==> src/rtl/relobi_pkg.sv <==
// Shared types and helpers for the reliable OBI credit scheduler.
package relobi_pkg;

  typedef enum logic {
    LOCK_IDLE = 1'b0,
    LOCK_HELD = 1'b1
  } lock_state_e;

  // Width needed to hold an outstanding count from 0 up to max_trans.
  function automatic int unsigned relobi_credit_cnt_width(input int unsigned max_trans);
    return (max_trans < 1) ? 1 : $clog2(max_trans + 1);
  endfunction

endpackage

==> src/rtl/relobi_credit_counter.sv <==
// Single outstanding-transaction counter: up on grant, down on retire, saturating both ways.
module relobi_credit_counter #(
  parameter int unsigned CntWidth = 3,
  parameter int unsigned MaxVal   = 4
) (
  input  logic                clk,
  input  logic                rst,
  input  logic                inc,
  input  logic                dec,
  output logic [CntWidth-1:0] cnt,
  output logic                underflow_c,
  output logic                overflow_c
);

  logic [CntWidth-1:0] cnt_q, cnt_d;
  logic                do_dec;

  // A retire against an empty counter is dropped rather than wrapping.
  always_comb begin
    cnt_d       = cnt_q;
    underflow_c = dec && (cnt_q == '0);
    do_dec      = dec && !underflow_c;
    overflow_c  = inc && !do_dec && (cnt_q >= CntWidth'(MaxVal));
    case ({inc, do_dec})
      2'b10:   if (!overflow_c) cnt_d = cnt_q + CntWidth'(1);
      2'b01:   cnt_d = cnt_q - CntWidth'(1);
      default: cnt_d = cnt_q;
    endcase
  end

  always_ff @(posedge clk or posedge rst) begin
    if (rst) begin
      cnt_q <= '0;
    end else begin
      cnt_q <= cnt_d;
    end
  end

  assign cnt = cnt_q;

endmodule

==> src/rtl/relobi_mux_credit_arb.sv <==
// Credit-based round-robin issue scheduler in front of the reliable OBI mux.
// Enforces per-port and global outstanding limits and holds a pending request until granted.
module relobi_mux_credit_arb
  import relobi_pkg::*;
#(
  parameter int unsigned NumSbrPorts = 2,
  parameter int unsigned NumMaxTrans = 4,
  parameter int unsigned CntWidth    = relobi_credit_cnt_width(NumMaxTrans),
  parameter int unsigned IdxWidth    = $clog2(NumSbrPorts)
) (
  input  logic                            clk_i,
  input  logic                            rst_i,
  input  logic [NumSbrPorts*CntWidth-1:0] cfg_limit_i,
  input  logic [NumSbrPorts-1:0]          sbr_req_i,
  output logic [NumSbrPorts-1:0]          sbr_gnt_o,
  output logic                            mgr_req_o,
  input  logic                            mgr_gnt_i,
  output logic [IdxWidth-1:0]             sel_idx_o,
  input  logic                            rsp_valid_i,
  input  logic                            rsp_ready_i,
  input  logic [IdxWidth-1:0]             rsp_idx_i,
  output logic [NumSbrPorts*CntWidth-1:0] outst_o,
  output logic                            fault_o
);

  localparam int unsigned TotWidth = $clog2(NumSbrPorts * NumMaxTrans + 1);
  localparam int unsigned LastPort = NumSbrPorts - 1;

  if (NumSbrPorts < 2) begin : g_bad_ports
    $fatal(1, "relobi_mux_credit_arb: NumSbrPorts must be >= 2");
  end
  if (NumMaxTrans < 1) begin : g_bad_trans
    $fatal(1, "relobi_mux_credit_arb: NumMaxTrans must be >= 1");
  end

  logic [CntWidth-1:0]    cnt   [NumSbrPorts];
  logic [CntWidth-1:0]    limit [NumSbrPorts];
  logic [NumSbrPorts-1:0] inc, dec, underflow, overflow, elig;
  logic [TotWidth-1:0]    total;
  logic                   any_elig, grant, retire, idx_ok, lock_drop;
  logic [IdxWidth-1:0]    winner, sel, rr_q, rr_d, lock_idx_q, lock_idx_d;
  lock_state_e            lock_q, lock_d;
  logic                   fault_q, fault_d;
  int unsigned            cand;

  assign retire = rsp_valid_i && rsp_ready_i;
  assign idx_ok = (32'(rsp_idx_i) < NumSbrPorts);

  always_comb begin
    total = '0;
    for (int unsigned p = 0; p < NumSbrPorts; p++) begin
      total = total + TotWidth'(cnt[p]);
    end
  end

  for (genvar p = 0; p < NumSbrPorts; p++) begin : g_port
    assign limit[p] = cfg_limit_i[p*CntWidth +: CntWidth];
    assign elig[p]  = sbr_req_i[p] && (cnt[p] < limit[p]) && (total < TotWidth'(NumMaxTrans));
    assign inc[p]   = grant && (sel == IdxWidth'(p));
    assign dec[p]   = retire && idx_ok && (rsp_idx_i == IdxWidth'(p));

    relobi_credit_counter #(
      .CntWidth (CntWidth),
      .MaxVal   (NumMaxTrans)
    ) u_cnt (
      .clk         (clk_i),
      .rst         (rst_i),
      .inc         (inc[p]),
      .dec         (dec[p]),
      .cnt         (cnt[p]),
      .underflow_c (underflow[p]),
      .overflow_c  (overflow[p])
    );

    assign outst_o[p*CntWidth +: CntWidth] = cnt[p];
  end

  // Round-robin search starting at the pointer; first eligible port wins.
  always_comb begin
    any_elig = 1'b0;
    winner   = '0;
    cand     = 0;
    for (int unsigned i = 0; i < NumSbrPorts; i++) begin
      cand = (32'(rr_q) + i) % NumSbrPorts;
      if (!any_elig && elig[IdxWidth'(cand)]) begin
        any_elig = 1'b1;
        winner   = IdxWidth'(cand);
      end
    end
  end

  assign sel       = (lock_q == LOCK_HELD) ? lock_idx_q : winner;
  assign mgr_req_o = !rst_i && (any_elig || (lock_q == LOCK_HELD));
  assign sel_idx_o = rst_i ? '0 : sel;
  assign grant     = mgr_req_o && mgr_gnt_i;

  always_comb begin
    sbr_gnt_o = '0;
    if (grant) sbr_gnt_o[sel] = 1'b1;
  end

  // Lock keeps the request stable toward the manager until it is accepted.
  always_comb begin
    lock_d     = lock_q;
    lock_idx_d = lock_idx_q;
    rr_d       = rr_q;
    case (lock_q)
      LOCK_IDLE: begin
        if (mgr_req_o && !mgr_gnt_i) begin
          lock_d     = LOCK_HELD;
          lock_idx_d = sel;
        end
      end
      LOCK_HELD: begin
        if (mgr_gnt_i) lock_d = LOCK_IDLE;
      end
      default: lock_d = LOCK_IDLE;
    endcase
    if (grant) rr_d = (sel == IdxWidth'(LastPort)) ? '0 : sel + IdxWidth'(1);
  end

  assign lock_drop = (lock_q == LOCK_HELD) && !sbr_req_i[lock_idx_q];
  assign fault_d   = fault_q || (retire && !idx_ok) || (|underflow) || (|overflow) || lock_drop;

  always_ff @(posedge clk_i or posedge rst_i) begin
    if (rst_i) begin
      lock_q     <= LOCK_IDLE;
      lock_idx_q <= '0;
      rr_q       <= '0;
      fault_q    <= 1'b0;
    end else begin
      lock_q     <= lock_d;
      lock_idx_q <= lock_idx_d;
      rr_q       <= rr_d;
      fault_q    <= fault_d;
    end
  end

  assign fault_o = fault_q;

endmodule

==> config.mk <==
export PLATFORM = ihp-sg13g2
export DESIGN_NAME = relobi_mux_credit_arb
export DESIGN_NICKNAME = d
export VERILOG_FILES = /design/src/rtl/relobi_pkg.sv /design/src/rtl/relobi_credit_counter.sv /design/src/rtl/relobi_mux_credit_arb.sv
export SDC_FILE = /design/constraint.sdc
export NUM_CORES = 1
export LEC_CHECK = 0
export CORE_AREA = 18 18 81 84
export CTS_BUF_LIST = sg13g2_buf_4 sg13g2_buf_8
export CTS_CLUSTER_SIZE = 4
export DETAILED_ROUTE_END_ITERATION = 12
export DIE_AREA = 0 0 99 102
export DONT_BUFFER_PORTS = 1
export PLACE_DENSITY = 0.61
export SYNTH_ARGS = -nofsm -noshare
export SYNTH_HDL_FRONTEND = slang
export SYNTH_HIERARCHICAL = 1
export SYNTH_SLANG_ARGS = --single-unit
==> constraint.sdc <==
create_clock -name clk_i -period 1.77 [get_ports clk_i]
set_clock_uncertainty 0.05 [all_clocks]
set_input_delay 0.0885 -clock clk_i [delete_from_list [all_inputs] [get_ports clk_i]]
set_output_delay 0.0885 -clock clk_i [all_outputs]
set_load 0.01 [all_outputs]
# [Word-level counts from Yosys, hierarchy flattened]
# Index checks and enable logic that the tools add are counted.
[classes] n_addsub=7 bitwise_logic=3 n_mux=23 reduce_logical=44 magnitude_cmp=10 eq_ne=6
[ops] op="1-bit logical AND" n=23
[ops] op="1-bit two-way mux" n=16
[ops] op="3-bit one-hot mux with 2 select lines" n=2
[ops] op="1-bit zero test" n=8
[ops] op="1-bit by 2-bit < comparator with 1-bit output, second input constant" n=4
[ops] op="3-bit by 1-bit adder with 3-bit output, second input constant" n=2
[ops] op="3-bit greater-or-equal comparator, second input constant" n=2
[ops] op="3-bit zero test" n=2
[ops] op="3-bit < comparator" n=2
[ops] op="3-bit two-way mux" n=2
[ops] op="2-bit AND reduction" n=3
[ops] op="3-bit by 1-bit subtractor with 3-bit output, second input constant" n=2
[ops] op="3-bit by 3-bit adder with 4-bit output" n=1
[ops] op="2-bit by 1-bit == test with 1-bit output, second input constant" n=2
[ops] op="2-bit == test, second input constant" n=2
[ops] op="1-bit logical OR" n=4
[ops] op="4-bit by 3-bit < comparator with 1-bit output, second input constant" n=1
[ops] op="2-bit != test, second input constant" n=2
[ops] op="2-bit nonzero test" n=2
[ops] op="2-bit OR reduction" n=2
[ops] op="1-bit NOT" n=3
[ops] op="1-bit adder, second input constant" n=2
[ops] op="2-bit two-way mux" n=1
[ops] op="1-bit one-hot mux with 2 select lines" n=1
[ops] op="other kinds (2)" n=2
[word_totals] input_bits=14 out_inout_bits=11 reg_bits=10 elab_cells=99

# [Depth between registers and ports, before layout]
# Gate-level depths: netlist of the first run.
[logic_depth] word_depth=18 depth_mapped=10 ltp_nobuf=10

# [Modules after synthesis]
# The synthesis of the first run kept the hierarchy.
[by_module_without_submodules] module="relobi_credit_counter" seq_area_each_um2=147.0 n_inst=2 cells_per_inst=29 area_per_inst_um2=390.1
[by_module_without_submodules] module="relobi_mux_credit_arb" seq_area_each_um2=196.0 n_inst=1 cells_per_inst=65 area_per_inst_um2=760.2

# [Worst setup path after synthesis of the first run]
# Ideal clock, no wire load.
[synth_path] path_type="reg2reg" startpoint="register g_port[1].u_cnt.cnt_q[0]" endpoint="register fault_q (netlist: fault_o)" path_buffers=0 path_slack_ps=132 setup_ps=127 arrival_time_ps=1461 period_less_slack_ps=1638 required_ps=1593 stages_incl_launch_ff=11 path_cell_list="dfrbpq_1 a21oi_1 a22oi_1 nor4_2 o21ai_1 a21oi_1 nor2b_2 and2_1 nor4_1 nor2b_1 o21ai_1"
[synth_via] elab_chain_cells=18 elab_cells_between_ends=38 cone_classes="add/sub: 1; order compare: 3; mux: 9; bitwise: 1; reduce/logical: 24"
[synth_rtl] item="start: declaration" line="relobi_credit_counter.sv:15" text="logic [CntWidth-1:0] cnt_q, cnt_d;"
[synth_rtl] item="start signal: assignment" line="relobi_credit_counter.sv:35" text="cnt_q <= cnt_d;"
[synth_rtl] item="3-bit by 3-bit adder with 4-bit output or 3-bit < comparator (tied branches)" line="relobi_mux_credit_arb.sv:52, relobi_mux_credit_arb.sv:58"
[synth_rtl] item="4-bit by 3-bit < comparator with 1-bit output or 1-bit logical AND (tied branches)" line="relobi_mux_credit_arb.sv:58" text="assign elig[p] = sbr_req_i[p] && (cnt[p] < limit[p]) && (total < TotWidth'(NumMaxTrans));"
[synth_rtl] item="1-bit logical AND" line="relobi_mux_credit_arb.sv:58"
[synth_rtl] item="1-bit two-way mux (not written as such) (2 in a row)" line="relobi_mux_credit_arb.sv:85" text="if (!any_elig && elig[IdxWidth'(cand)]) begin"
[synth_rtl] item="1-bit two-way mux" line="relobi_mux_credit_arb.sv:85"
[synth_rtl] item="1-bit zero test" line="relobi_mux_credit_arb.sv:85"
[synth_rtl] item="1-bit logical AND" line="relobi_mux_credit_arb.sv:85"
[synth_rtl] item="1-bit two-way mux" line="relobi_mux_credit_arb.sv:85"
[synth_rtl] item="[2 not listed]"
[synth_rtl] item="1-bit logical AND" line="relobi_mux_credit_arb.sv:95" text="assign grant = mgr_req_o && mgr_gnt_i;"
[synth_rtl] item="1-bit logical AND" line="relobi_mux_credit_arb.sv:59" text="assign inc[p] = grant && (sel == IdxWidth'(p));"
[synth_rtl] item="1-bit logical AND" line="relobi_credit_counter.sv:23" text="overflow_c = inc && !do_dec && (cnt_q >= CntWidth'(MaxVal));"
[synth_rtl] item="1-bit logical AND (*)" line="relobi_credit_counter.sv:23"
[synth_rtl] item="net overflow[1]" line="relobi_mux_credit_arb.sv:38" text="logic [NumSbrPorts-1:0] inc, dec, underflow, overflow, elig;"
[synth_rtl] item="2-bit OR reduction (*)" line="relobi_mux_credit_arb.sv:123" text="assign fault_d = fault_q || (retire && !idx_ok) || (|underflow) || (|overflow) || lock_drop;"
[synth_rtl] item="1-bit logical OR (*) (2 in a row)" line="relobi_mux_credit_arb.sv:123"
[synth_rtl] item="net fault_d" line="relobi_mux_credit_arb.sv:43" text="logic fault_q, fault_d;"
[synth_rtl] item="end signal: assignment" line="relobi_mux_credit_arb.sv:135" text="fault_q <= fault_d;"
[synth_rtl] item="end: declaration" line="relobi_mux_credit_arb.sv:43"
# The timed path passes the listed nets; every way through them passes the cells marked *. The select of a mux whose other input is x is not followed.
# A chain may end at the register's enable or synchronous reset.

# [Worst setup path after layout of the first run]
[layout_path] startpoint="register g_port[0].u_cnt.cnt_q[1]" endpoint="register g_port[0].u_cnt.cnt_q[0]"
[layout_via] elab_chain_cells=17 elab_cells_between_ends=36 cone_classes="add/sub: 1; order compare: 3; eq/ne: 3; mux: 10; bitwise: 1; reduce/logical: 18"
[layout_rtl] item="start: declaration" line="relobi_credit_counter.sv:15"
[layout_rtl] item="start signal: assignment" line="relobi_credit_counter.sv:35"
[layout_rtl] item="3-bit by 3-bit adder with 4-bit output or 3-bit < comparator (tied branches)" line="relobi_mux_credit_arb.sv:52, relobi_mux_credit_arb.sv:58"
[layout_rtl] item="4-bit by 3-bit < comparator with 1-bit output or 1-bit logical AND (tied branches)" line="relobi_mux_credit_arb.sv:58"
[layout_rtl] item="1-bit logical AND" line="relobi_mux_credit_arb.sv:58"
[layout_rtl] item="1-bit two-way mux (not written as such) (2 in a row)" line="relobi_mux_credit_arb.sv:85"
[layout_rtl] item="1-bit two-way mux" line="relobi_mux_credit_arb.sv:85"
[layout_rtl] item="1-bit zero test" line="relobi_mux_credit_arb.sv:85"
[layout_rtl] item="1-bit logical AND" line="relobi_mux_credit_arb.sv:85"
[layout_rtl] item="1-bit two-way mux" line="relobi_mux_credit_arb.sv:85"
[layout_rtl] item="1-bit logical OR" line="relobi_mux_credit_arb.sv:93" text="assign mgr_req_o = !rst_i && (any_elig || (lock_q == LOCK_HELD));"
[layout_rtl] item="1-bit logical AND" line="relobi_mux_credit_arb.sv:93"
[layout_rtl] item="1-bit logical AND" line="relobi_mux_credit_arb.sv:95"
[layout_rtl] item="1-bit logical AND" line="relobi_mux_credit_arb.sv:59"
[layout_rtl] item="1-bit logical AND (2 in a row)" line="relobi_credit_counter.sv:23"
[layout_rtl] item="2-bit != test (no line)"
[layout_rtl] item="2-bit AND reduction (no line)"
# Parallel ways exist; a longest one is shown, timed or not. The select of a mux whose other input is x is not followed.

==> results of run 1 <==
[synthesized netlist by cell type]
library cell   n
nor4_1         1
dfrbpq_1      10
nand3_1        5
nor3_2         1
and3_1         1
nor2b_2        2
nor2b_1        9
nand2_1       10
nor4_2         1
and4_1         1
nand2b_1      10
a22oi_1        1
nand3b_1       2
o21ai_1       15
or3_2          4
a21oi_1       11
or2_1          1
and2_1         5
or3_1          2
nor2_1         4
inv_1         12
nand2_2        2
a221oi_1       2
nor3_1        10
a21o_1         1
[cell type report]
| cell class | count | area (sq um) |
|---|---|---|
| inverter | 12 | 65.3 |
| sequential | 10 | 490 |
| timing repair buffer | 16 | 127 |
| clock buffer | 3 | 43.5 |
| multi-input combinational | 101 | 985 |
| fill | 260 | 2300 |
[power by group through the flow]
stage | Clock (W) | Combinational, W | Sequential [W]
finish | 0.000113 | 0.0000940 | 0.000337
detailed placement | 0 | 0.0000907 | 0.000340
floorplan | 0 | 0.0000675 | 0.000340
CTS | 0.000117 | 0.0000926 | 0.000336
global placement | 0 | 0.0000892 | 0.000339
global route | 0.000129 | 0.000105 | 0.000338
[logic make-up after synthesis]
family,share of synthesized area [%]
simple gates,45.2
compound gates,18.7
flops,31.8
buf+inv,4.24
[sequential cells by signal, indices dropped and copies added, names as in the netlist]
register,count
lock_idx_q,1
fault_o,1
lock_q,1
g_port.u_cnt/cnt,6
rr_q,1
[how the worst max path moves through the flow]
stage                                      start                     end  slack (ns)
final                     g_port[0].u_cnt/cnt[1]  g_port[0].u_cnt/cnt[0]        0.13
after global placement    g_port[0].u_cnt/cnt[1]                 fault_o        0.18
after detailed placement  g_port[0].u_cnt/cnt[1]  g_port[0].u_cnt/cnt[0]        0.17
after global routing      g_port[0].u_cnt/cnt[1]  g_port[0].u_cnt/cnt[0]        0.02
after floorplan           g_port[1].u_cnt/cnt[0]                 fault_o        0.13
after CTS                 g_port[0].u_cnt/cnt[1]  g_port[0].u_cnt/cnt[0]        0.16
[worst max-delay path, delay by kind of cell, from the launching register on]
kind / cells / cell delay [ns]
buffers and inverters: 2 / 0.27
and+or+nand+nor: 6 / 0.66
AOI/OAI and AO/OA: 2 / 0.29
DFF: 1 / 0.25
[through the flow]
step,std cells,setup slack (ns),util [%],power [W]
2_1_floorplan,123,0.132,-,0.000407
6_report,142,0.130,42.7,0.000544
4_1_cts,140,0.157,42.3,0.000546
3_3_place_gp,136,0.176,40.8,0.000429
3_5_place_dp,136,0.165,40.8,0.000431
5_1_grt,142,0.0214,42.7,0.000572
[placed cells by master, fill, tap and decap left out, types with 5 or more instances in the layout]
cell | netlist | routed
dfrbpq_1 | 10 | 10
a21oi_1 | 11 | 11
nand2_1 | 10 | 10
o21ai_1 | 15 | 15
nand3_1 | 5 | 5
nor2b_1 | 9 | 9
nand2b_1 | 10 | 10
inv_1 | 12 | 12
nor3_1 | 10 | 10
buf_1 | 0 | 14
and2_1 | 5 | 5
[metal layers]
layer,up-vias,wire length [um],global-route usage (%)
Metal3,12,1460,7.58
Metal2,394,1820,12.2
Metal5,-,0,0
Metal1,475,-,-
Metal4,0,55,0
[timing repair]
item | in CTS | in global routing
setup buffers | 0 | 2
endpoints found under the setup margin | 0 | 3
hold buffers | 1 | 0
endpoints found under the hold margin | 1 | 0
==> Implementation_results.wiki, run 1 <==
{| class="wikitable"
! Metric !! Value
|-
| Outcome || finished, final reports clean
|-
| Worst hold path endpoint || fault_o
|-
| Horizontal die dimension || 99 um
|-
| R2r endpoint || g_port[0].u_cnt/cnt[0]
|-
| Global placer's final weighted congestion || 0.481
|-
| Largest stage delay on the critical path || 0.25 ns
|-
| Final critical-path share of the clock period || 92.7%
|-
| Count of buffers from port buffering || 0
|-
| Max rail drop VDD || approximately 0.0042 V
|-
| Wire length of the first global-routing pass || 5340 um
|-
| Register share of total power || about three fifths
|-
| Worst skew pair latency || ~0.17 ns
|-
| Syn_nets || 137
|-
| Number of max-fanout violations in the final report || 0
|-
| Minimum hold slack || ~0.022 ns
|-
| Startpoint-to-endpoint class of the critical path || reg -> reg
|-
| Area of the mapped netlist || 0.00154 sq mm
|-
| Hold path start || sbr_req_i[0]
|-
| Worst reg2reg startpoint || g_port[0].u_cnt/cnt[1]
|-
| Kind of launch point of the worst setup path || flop
|-
| CTS tree || done
|-
| DR vias || slightly below 900
|-
| Slew at the pin closest to its max-slew limit || 0.215 ns
|-
| Synth Register Bits || 10
|-
| Switch share || a little over a fifth
|-
| Clock Sink Count || 10
|-
| Finished layout cell area || 0.00171 sq mm
|-
| CTS Root Cell || buf_4
|-
| Drc violations || 0
|-
| Max Clock Freq || 610 MHz
|-
| Via-per-instance ratio || around 6.2
|-
| Worst R2R Setup Slack || 0.13 ns
|-
| Worst hold stages || 3
|-
| Placeable core area || 0.00401 sq mm
|-
| Total number of tap cells || 0
|-
| Clock share of power || 20.8%
|-
| Slowest-stage cell, CP || dfrbpq_1
|-
| Worst Reg2Reg Path Length in Cells || 10
|-
| Syn Inst Count || between 100 and 150
|-
| Part of the Yosys area used for sequential elements || 31.8%
|-
| First DRT Iteration DRCs || 55
|-
| Data required time of the critical path || 1.76 ns
|-
| Max-slew headroom at the worst pin || 91.4%
|-
| Leakage Power || 148 nW
|-
| Share of power burned in combinational logic || 17.3%
|-
| Crit. End Element || flop
|-
| H-tree levels || 1
|-
| Row cnt || 17
|-
| Share of layout cells above drive strength 1 || under 10%
|-
| Pin count of the biggest net entering global routing || 9
|-
| Ordered list of cells on the worst path || nor2b_1 -> o21ai_1 -> nand2_1 -> o21ai_1 -> buf_2 -> and4_1 -> buf_1 -> nor2b_1 -> nor3_1 -> nor3_1
|-
| Die area || 0.0101 sq mm
|-
| First-pass detailed-route iteration total || 4
|-
| Wire per inst || between 20 and 25 um
|-
| Endpoints failing hold || 0
|-
| Number of antenna-violating nets in the routed design || 0
|-
| Count of cell types in the netlist || 25
|-
| Height of the die || 102 um
|-
| Unrepaired setup endpoints after global routing || false
|-
| Number of pins with negative max-slew slack in the final report || 0
|-
| Number of antenna violations at the first check in global routing || 0
|-
| Ratio of total power to cell area || 318 mW/mm^2
|-
| Final wirelength || 3330 um
|-
| # nets final || 158
|-
| # diodes || 0
|-
| Yosys synthesis warning count || 5
|-
| Syn Area/Cell || 12.5 sq um
|-
| Via count of the first global-routing pass || 845
|-
| Post-DP HPWL || 2770 um
|-
| Max_cap viols || 0
|-
| Total gr overflow || 0
|-
| Number of buffers added by the clock tree synthesis step || 3
|-
| Yosys top cell by area || dfrbpq_1
|-
| Cell Int Power || 0.000429 W
|-
| Top cell type's share of synthesized area || around a third
|-
| Final critical delay including setup and external delays || about 1.6 ns
|-
| Switching pwr || 0.000115 W
|-
| Setup total negative slack || 0 ns
|-
| WP data arrival || 1.63 ns
|-
| I/O pins || 25
|-
| Initial standard-cell utilization of the core || 38.4%
|-
| Max Fanout on Critical Path || 7
|-
| Cell types occupying the most area after synthesis || dfrbpq_1 32%, o21ai_1 8.8%, a21oi_1 6.5%
|-
| Total global-route track usage || 4.84%
|-
| Area post-placement || approximately 0.0016 sq mm
|-
| HP Class || in -> reg
|-
| Setup violation total in the final timing report || 0
|-
| Cts repair resizes || 0
|-
| Buffers from clock root to sink, at most || 2
|-
| Area growth, synth to finish || 11.1%
|-
| Clock transition at the registers of the reported paths || 0.05 ns
|}
Power figures use the tool's default switching activity.
==> run 2, diff against run 1 <==
--- a/config.mk
+++ b/config.mk
@@ -11,8 +11,7 @@
 export DETAILED_ROUTE_END_ITERATION = 12
 export DIE_AREA = 0 0 99 102
 export DONT_BUFFER_PORTS = 1
-export PLACE_DENSITY = 0.61
+export PLACE_DENSITY = 0.58
 export SYNTH_ARGS = -nofsm -noshare
 export SYNTH_HDL_FRONTEND = slang
-export SYNTH_HIERARCHICAL = 1
 export SYNTH_SLANG_ARGS = --single-unit
==> run 2 against run 1 <==
Compared with the run above:
- sequential power is 36% higher
- critical path depth is 1 lower
- via count is 15% lower
- sequential share of layout area is 3.3 points higher
- final cell count is 21% lower
- global-route usage is 0.47 points lower
- flip-flop and latch count stayed put
- clock power is 4% higher
- worst setup slack better by 0.091 ns
- synthesized cell count is 18% lower
- die area stayed put
- critical path type unchanged
- largest cell class unchanged
- highest routed layer unchanged
==> Implementation_results.wiki, run 2 <==
{| class="wikitable"
! Metric !! Value
|-
| Startpoint-to-endpoint class of the critical path || reg -> reg
|-
| Switch share || approximately 30%
|-
| Max Clock Freq || 645 MHz
|-
| Setup violation total in the final timing report || 0
|-
| Cell seen most often among critical-path stages || mux2_1
|-
| Area growth, synth to finish || 6.95%
|-
| H-tree levels || 1
|-
| # nets final || 128
|-
| Number of antenna-violating nets in the routed design || 0
|-
| Clock Sink Count || 10
|-
| Flip-flop count of the largest register after layout || 6
|-
| Kind of launch point of the worst setup path || flop
|-
| HP Class || in -> reg
|-
| Share of power burned in combinational logic || 25.9%
|-
| DR vias || 750
|-
| WP data arrival || ~1.6 ns
|-
| Category of cells accounting for the largest share of critical-path delay || simple AND/OR/NAND/NOR gates
|-
| Placeable core area || 0.00401 sq mm
|-
| Area of the mapped netlist || approximately 0.0014 sq mm
|-
| Yosys synthesis warning count || 1
|-
| Final critical-path share of the clock period || 87.5%
|-
| Leading cell types in the layout, fill and taps excluded || 10 x o21ai_1, 10 x dfrbpq_1, 9 x a21oi_1, 9 x buf_1, 8 x nor2_1
|-
| Total global-route track usage || 4.37%
|-
| Hold path start || mgr_gnt_i
|-
| Via-per-instance ratio || around 6.7
|-
| Post-synth top cells || 10 x dfrbpq_1, 10 x o21ai_1, 9 x a21oi_1
|-
| Clock share of power || 15.0%
|-
| Initial standard-cell utilization of the core || 35.8%
|-
| Post-DP HPWL || about 2500 um
|-
| Slew at the pin closest to its max-slew limit || 0.197 ns
|-
| CTS tree || done
|-
| First-pass detailed-route iteration total || 4
|-
| Largest stage delay on the critical path || about 0.27 ns
|-
| Outcome || finished, final reports clean
|-
| Syn_nets || around 120
|-
| Count of cell types in the netlist || 30
|-
| Cells after DPL || 106
|-
| Syn Area/Cell || ~14 sq um
|-
| Worst R2R Setup Slack || 0.22 ns
|-
| Number of buffers and inverters on the critical path || 3
|-
| Cell types occupying the most area after synthesis || dfrbpq_1 34%, mux2_1 8.8%, o21ai_1 6.3%
|-
| Die area || approximately 0.01 sq mm
|-
| Global placer's final weighted congestion || 0.499
|-
| Worst hold path endpoint || fault_o
|-
| Register share of total power || 59.1%
|-
| Number of buffers added by the clock tree synthesis step || 3
|-
| Unrepaired setup endpoints after global routing || false
|-
| First DRT Iteration DRCs || 64
|-
| Row cnt || 17
|-
| Wire per inst || 27.4 um
|-
| Max Fanout on Critical Path || 6
|-
| Height of the die || 102 um
|-
| Ordered list of cells on the worst path || inv_2 -> a22oi_1 -> a21o_1 -> or4_1 -> nand3_1 -> buf_4 -> buf_1 -> mux2_1 -> mux2_1
|-
| Count of buffers from port buffering || 0
|-
| Synth Register Bits || 10
|-
| Syn Inst Count || 101
|-
| Cell Int Power || around 0.00054 W
|-
| Buffers from clock root to sink, at most || 2
|-
| Total number of tap cells || 0
|-
| Worst reg2reg startpoint || g_port[1].u_cnt.cnt[1]
|-
| Yosys top cell by area || dfrbpq_1
|-
| Post-route non-filler standard cell count || about 110
|-
| Clock transition at the registers of the reported paths || 0.04 ns
|-
| Via count of the first global-routing pass || about 700
|-
| CTS Root Cell || buf_4
|-
| Minimum hold slack || between 0.03 and 0.04 ns
|-
| Part of the Yosys area used for sequential elements || between 30% and 40%
|-
| Final critical delay including setup and external delays || 1.55 ns
|-
| Worst hold stages || 2
|-
| Total power || ~0.00078 W
|-
| Cts repair resizes || 0
|-
| Worst skew pair latency || roughly 0.17 ns
|-
| Share of layout cells above drive strength 1 || 8.93%
|-
| Wire length of the first global-routing pass || about 4600 um
|-
| Number of max-fanout violations in the final report || 0
|-
| Top cell type's share of synthesized area || between 30% and 40%
|-
| Max_cap viols || 0
|-
| Pin count of the biggest net entering global routing || 9
|-
| Total gr overflow || 0
|-
| Data required time of the critical path || 1.78 ns
|-
| I/O pins || 25
|-
| Switching pwr || 0.000232 W
|-
| Drc violations || 0
|-
| R2r endpoint || g_port[0].u_cnt.cnt[1]
|-
| Max-slew headroom at the worst pin || slightly above 90%
|-
| Number of antenna violations at the first check in global routing || 0
|-
| Slowest-stage cell, CP || or4_1
|-
| Worst Reg2Reg Path Length in Cells || 9
|-
| Most used flip-flop cell after synthesis || dfrbpq_1
|-
| Setup total negative slack || 0 ns
|-
| Horizontal die dimension || a little under 100 um
|-
| Number of pins with negative max-slew slack in the final report || 0
|-
| Final wirelength || 3070 um
|-
| # diodes || 0
|-
| Leakage Power || between 150 and 200 nW
|-
| Endpoints failing hold || 0
|-
| Ratio of total power to cell area || 505 mW/mm^2
|-
| Crit. End Element || flop
|-
| Max rail drop VDD || 0.00184 V
|}
## run 2: cell count changes in the layout (fill, tap and decap cells not counted), sizes merged, moves of 2 or more
cell / delta
a21o: +2
and2: -4
buf: -5
inv: -2
mux2: +7
nand2: -4
nand2b: -9
nand3b: -2
nor2: +4
nor2b: -8
nor3: -5
o21ai: -5
or3: -5
## run 2: cell type report
cell class / instances / area, sq um
inverter: 10 / 68.9
clock buffer: 3 / 43.5
fill: 265 / 2470
timing repair buffer: 11 / 96.2
sequential: 10 / 490
multi-input combinational: 78 / 836
## run 2: stage by stage
step                cell area (sq um)  util, %  setup slack, ns
finish                           1530     38.3            0.221
detailed placement               1450     36.2            0.161
global placement                 1450     36.2            0.214
global route                     1530     38.3           0.0972
CTS                              1510     37.7            0.144
floorplan                        1440        -            0.316
## run 2: repair_timing
action | CTS | global route
endpoints found under the setup margin | 0 | 1
hold buffers | 1 | 0
setup buffers | 0 | 2
endpoints found under the hold margin | 1 | 0
## run 2: routing by layer
metal   vias to the layer above  global-route usage, %  routed length [um]
Metal1                      397                      -                   -
Metal2                      339                   11.3                1770
Metal3                       14                   6.65                1230
Metal4                        0                      0                  72
Metal5                        -                      0                   0
## run 2: how the worst max path moves through the flow
stage / start / to / slack (ns) / cells past startpoint
after detailed placement: g_port[1].u_cnt.cnt[1] / g_port[0].u_cnt.cnt[0] / 0.16 / 8
final: g_port[1].u_cnt.cnt[1] / g_port[0].u_cnt.cnt[1] / 0.22 / 9
after floorplan: g_port[1].u_cnt.cnt[0] / g_port[1].u_cnt.cnt[1] / 0.32 / 8
after global placement: g_port[1].u_cnt.cnt[1] / g_port[0].u_cnt.cnt[0] / 0.21 / 8
after CTS: g_port[1].u_cnt.cnt[1] / g_port[0].u_cnt.cnt[0] / 0.14 / 8
after global routing: g_port[1].u_cnt.cnt[1] / g_port[0].u_cnt.cnt[0] / 0.1 / 9
## run 2: power by group through the flow
stage / registers [W] / clock network, W / logic, W
after floorplan: 0.000443 / 0 / 0.000165
after global placement: 0.000465 / 0 / 0.000193
after detailed placement: 0.000465 / 0 / 0.000196
after CTS: 0.000461 / 0.000120 / 0.000198
after global routing: 0.000469 / 0.000132 / 0.000225
final: 0.000458 / 0.000117 / 0.000201
## run 2: cells by family after synthesis
kind of cell / synth area share, %
buffers and inverters: 7.59
DFF: 34.1
and+or+nand+nor: 27.3
AOI/OAI and AO/OA: 19.5
muxes: 11.5
==> run 3, diff against run 2 <==
--- a/config.mk
+++ b/config.mk
@@ -11,7 +11,6 @@
 export DETAILED_ROUTE_END_ITERATION = 12
 export DIE_AREA = 0 0 99 102
 export DONT_BUFFER_PORTS = 1
-export PLACE_DENSITY = 0.58
 export SYNTH_ARGS = -nofsm -noshare
 export SYNTH_HDL_FRONTEND = slang
 export SYNTH_SLANG_ARGS = --single-unit
==> run 3 against run 2 <==
Compared with the run above:
- critical path depth down 2
- hold slack worse by 0.014 ns
- power down 1.4%
- design area down 0.95%
- first-iteration DRC count down 52%
- sequential share of layout area up 0.30 points
- critical path type unchanged
- highest routed layer unchanged
==> Implementation_results.wiki, run 3 (synthesized netlist as in run 2, its figures left out) <==
{| class="wikitable"
! Metric !! Value
|-
| Outcome || finished, final reports clean
|-
| I/O pins || 25
|-
| Startpoint-to-endpoint class of the critical path || reg -> reg
|-
| Global routing usage on Metal2 || 10.9%
|-
| Max-slew headroom at the worst pin || 90.3%
|-
| Fillcell total || ~270
|-
| R2r endpoint || g_port[1].u_cnt.cnt[1]
|-
| Endpoints failing hold || 0
|-
| Slew at the pin closest to its max-slew limit || 0.244 ns
|-
| Total power || about 0.00076 W
|-
| Height of the die || between 100 and 150 um
|-
| Max rail drop VDD || between 0.001 and 0.0015 V
|-
| Worst R2R Setup Slack || between 0.15 and 0.2 ns
|-
| Flip-flop count of the largest register after layout || 6
|-
| Number of antenna violations at the first check in global routing || 0
|-
| Ordered list of cells on the worst path || inv_2 -> o21ai_1 -> a21o_1 -> or4_1 -> a21oi_2 -> mux2_1 -> mux2_1
|-
| Number of buffers added by the clock tree synthesis step || 3
|-
| Row cnt || 17
|-
| Max Fanout on Critical Path || 8
|-
| Setup total negative slack || 0 ns
|-
| Horizontal die dimension || between 90 and 100 um
|-
| WP data arrival || 1.58 ns
|-
| Worst reg2reg startpoint || g_port[1].u_cnt.cnt[2]
|-
| Total number of tap cells || 0
|-
| Kind of launch point of the worst setup path || flop
|-
| Clock transition at the registers of the reported paths || approximately 0.04 ns
|-
| Sequential standard cell area || 490 sq um
|-
| Worst skew pair latency || around 0.17 ns
|-
| Cell seen most often among critical-path stages || mux2_1
|-
| Final wirelength || between 2000 and 3000 um
|-
| Via count of the first global-routing pass || 733
|-
| Via-per-instance ratio || 6.75
|-
| HP Class || in -> reg
|-
| Count of buffers from port buffering || 0
|-
| Max Clock Freq || ~630 MHz
|-
| Post-DP HPWL || 2430 um
|-
| Leading cell types in the layout, fill and taps excluded || 10 x o21ai_1, 10 x dfrbpq_1, 9 x a21oi_1, 8 x nor2_1
|-
| Data required time of the critical path || 1.77 ns
|-
| Final critical delay including setup and external delays || about 1.6 ns
|-
| Fraction of Metal3 tracks used by global routing || 6.47%
|-
| Wire length of the first global-routing pass || 4660 um
|-
| Largest stage delay on the critical path || 0.27 ns
|-
| Worst Reg2Reg Path Length in Cells || 7
|-
| H-tree levels || 1
|-
| CP startpoint || g_port[1].u_cnt.cnt[2]
|-
| Finished layout cell area || between 0.0015 and 0.002 sq mm
|-
| Cts repair resizes || 0
|-
| Minimum hold slack || about 0.024 ns
|-
| Global placer's final weighted congestion || 0.501
|-
| CTS tree || done
|-
| Number of pins with negative max-slew slack in the final report || 0
|-
| Initial standard-cell utilization of the core || 35.8%
|-
| Die area || 0.0101 sq mm
|-
| Total gr overflow || 0
|-
| # diodes || 0
|-
| Crit. path cell count || 7
|-
| First DRT Iteration DRCs || 31
|-
| Wire per inst || 27.3 um
|-
| Final critical-path share of the clock period || 89.2%
|-
| Buffers from clock root to sink, at most || 2
|-
| Number of buffers and inverters on the critical path || 1
|-
| Area growth, synth to finish || 5.94%
|-
| Leakage Power || 157 nW
|-
| Pin count of the biggest net entering global routing || 9
|-
| Most congested layer reported by global routing || Metal2
|-
| Multi-input gate area in the final layout || 836 sq um
|-
| Total global-route track usage || 4.22%
|-
| Area post-placement || approximately 0.0014 sq mm
|-
| Global-route track usage on Metal4 || 0%
|-
| Max_cap viols || 0
|-
| Ratio of total power to cell area || a little over 500 mW/mm^2
|-
| DR vias || 742
|-
| Share of layout cells above drive strength 1 || a little over 9%
|-
| Category of cells accounting for the largest share of critical-path delay || compound AO/OA/AOI/OAI gates
|-
| Clock Sink Count || 10
|-
| Crit. End Element || flop
|-
| Number of antenna-violating nets in the routed design || 0
|-
| Setup violation total in the final timing report || 0
|-
| Critical path capture point || g_port[1].u_cnt.cnt[1]
|-
| CTS Root Cell || buf_4
|-
| Number of max-fanout violations in the final report || 0
|-
| Slowest-stage cell, CP || dfrbpq_1
|-
| First-pass detailed-route iteration total || 4
|-
| Placeable core area || 0.00401 sq mm
|-
| Unrepaired setup endpoints after global routing || false
|-
| Drc violations || 0
|-
| # nets final || ~130
|}
==> run 3: changes by cell type in the layout (fill, tap and decap cells not counted) <==
cell / change
buf_1: -2
==> run 3: cell type report <==
type | instances | area share (%)
inverter | 10 | 4.53
sequential | 10 | 32.2
timing repair buffer | 9 | 5.37
clock buffer | 3 | 2.86
multi-input combinational | 78 | 55.0
==> run 3: report_power, final <==
part / internal, W / switching, W
clock: 0.0000623 / 0.0000522
sequential: 0.000390 / 0.0000692
combinational: 0.0000853 / 0.000105
total: 0.000538 / 0.000226
==> run 3: through the flow <==
step                setup slack [ns]  instances  utilization, %
global placement               0.203        103            35.7
detailed placement             0.142        103            35.7
finish                         0.191        110            37.9
global route                  0.0806        110            37.9
CTS                            0.130        107            37.2
floorplan                      0.316        101               -
==> run 3: what timing repair did <==
item | in CTS | in global routing
hold buffers | 1 | 0
setup buffers | 0 | 3
endpoints found under the setup margin | 0 | 1
hold endpoints to repair | 1 | 0
==> run 3: how the worst min path moves through the flow <==
stage / end / cells past startpoint / slack [ns] / from
after global routing: fault_o / 2 / 0.04 / mgr_gnt_i
after detailed placement: lock_q / 1 / 0.1 / mgr_gnt_i
after floorplan: lock_q / 1 / 0.09 / mgr_gnt_i
final: fault_o / 2 / 0.02 / mgr_gnt_i
after CTS: fault_o / 2 / 0.02 / mgr_gnt_i
after global placement: lock_q / 1 / 0.1 / mgr_gnt_i
==> run 3: per-layer routing <==
layer	share of wire, %	wire (um)
Metal2	56	1670
Metal3	43	1290
Metal4	1.4	41
Metal5	0	0
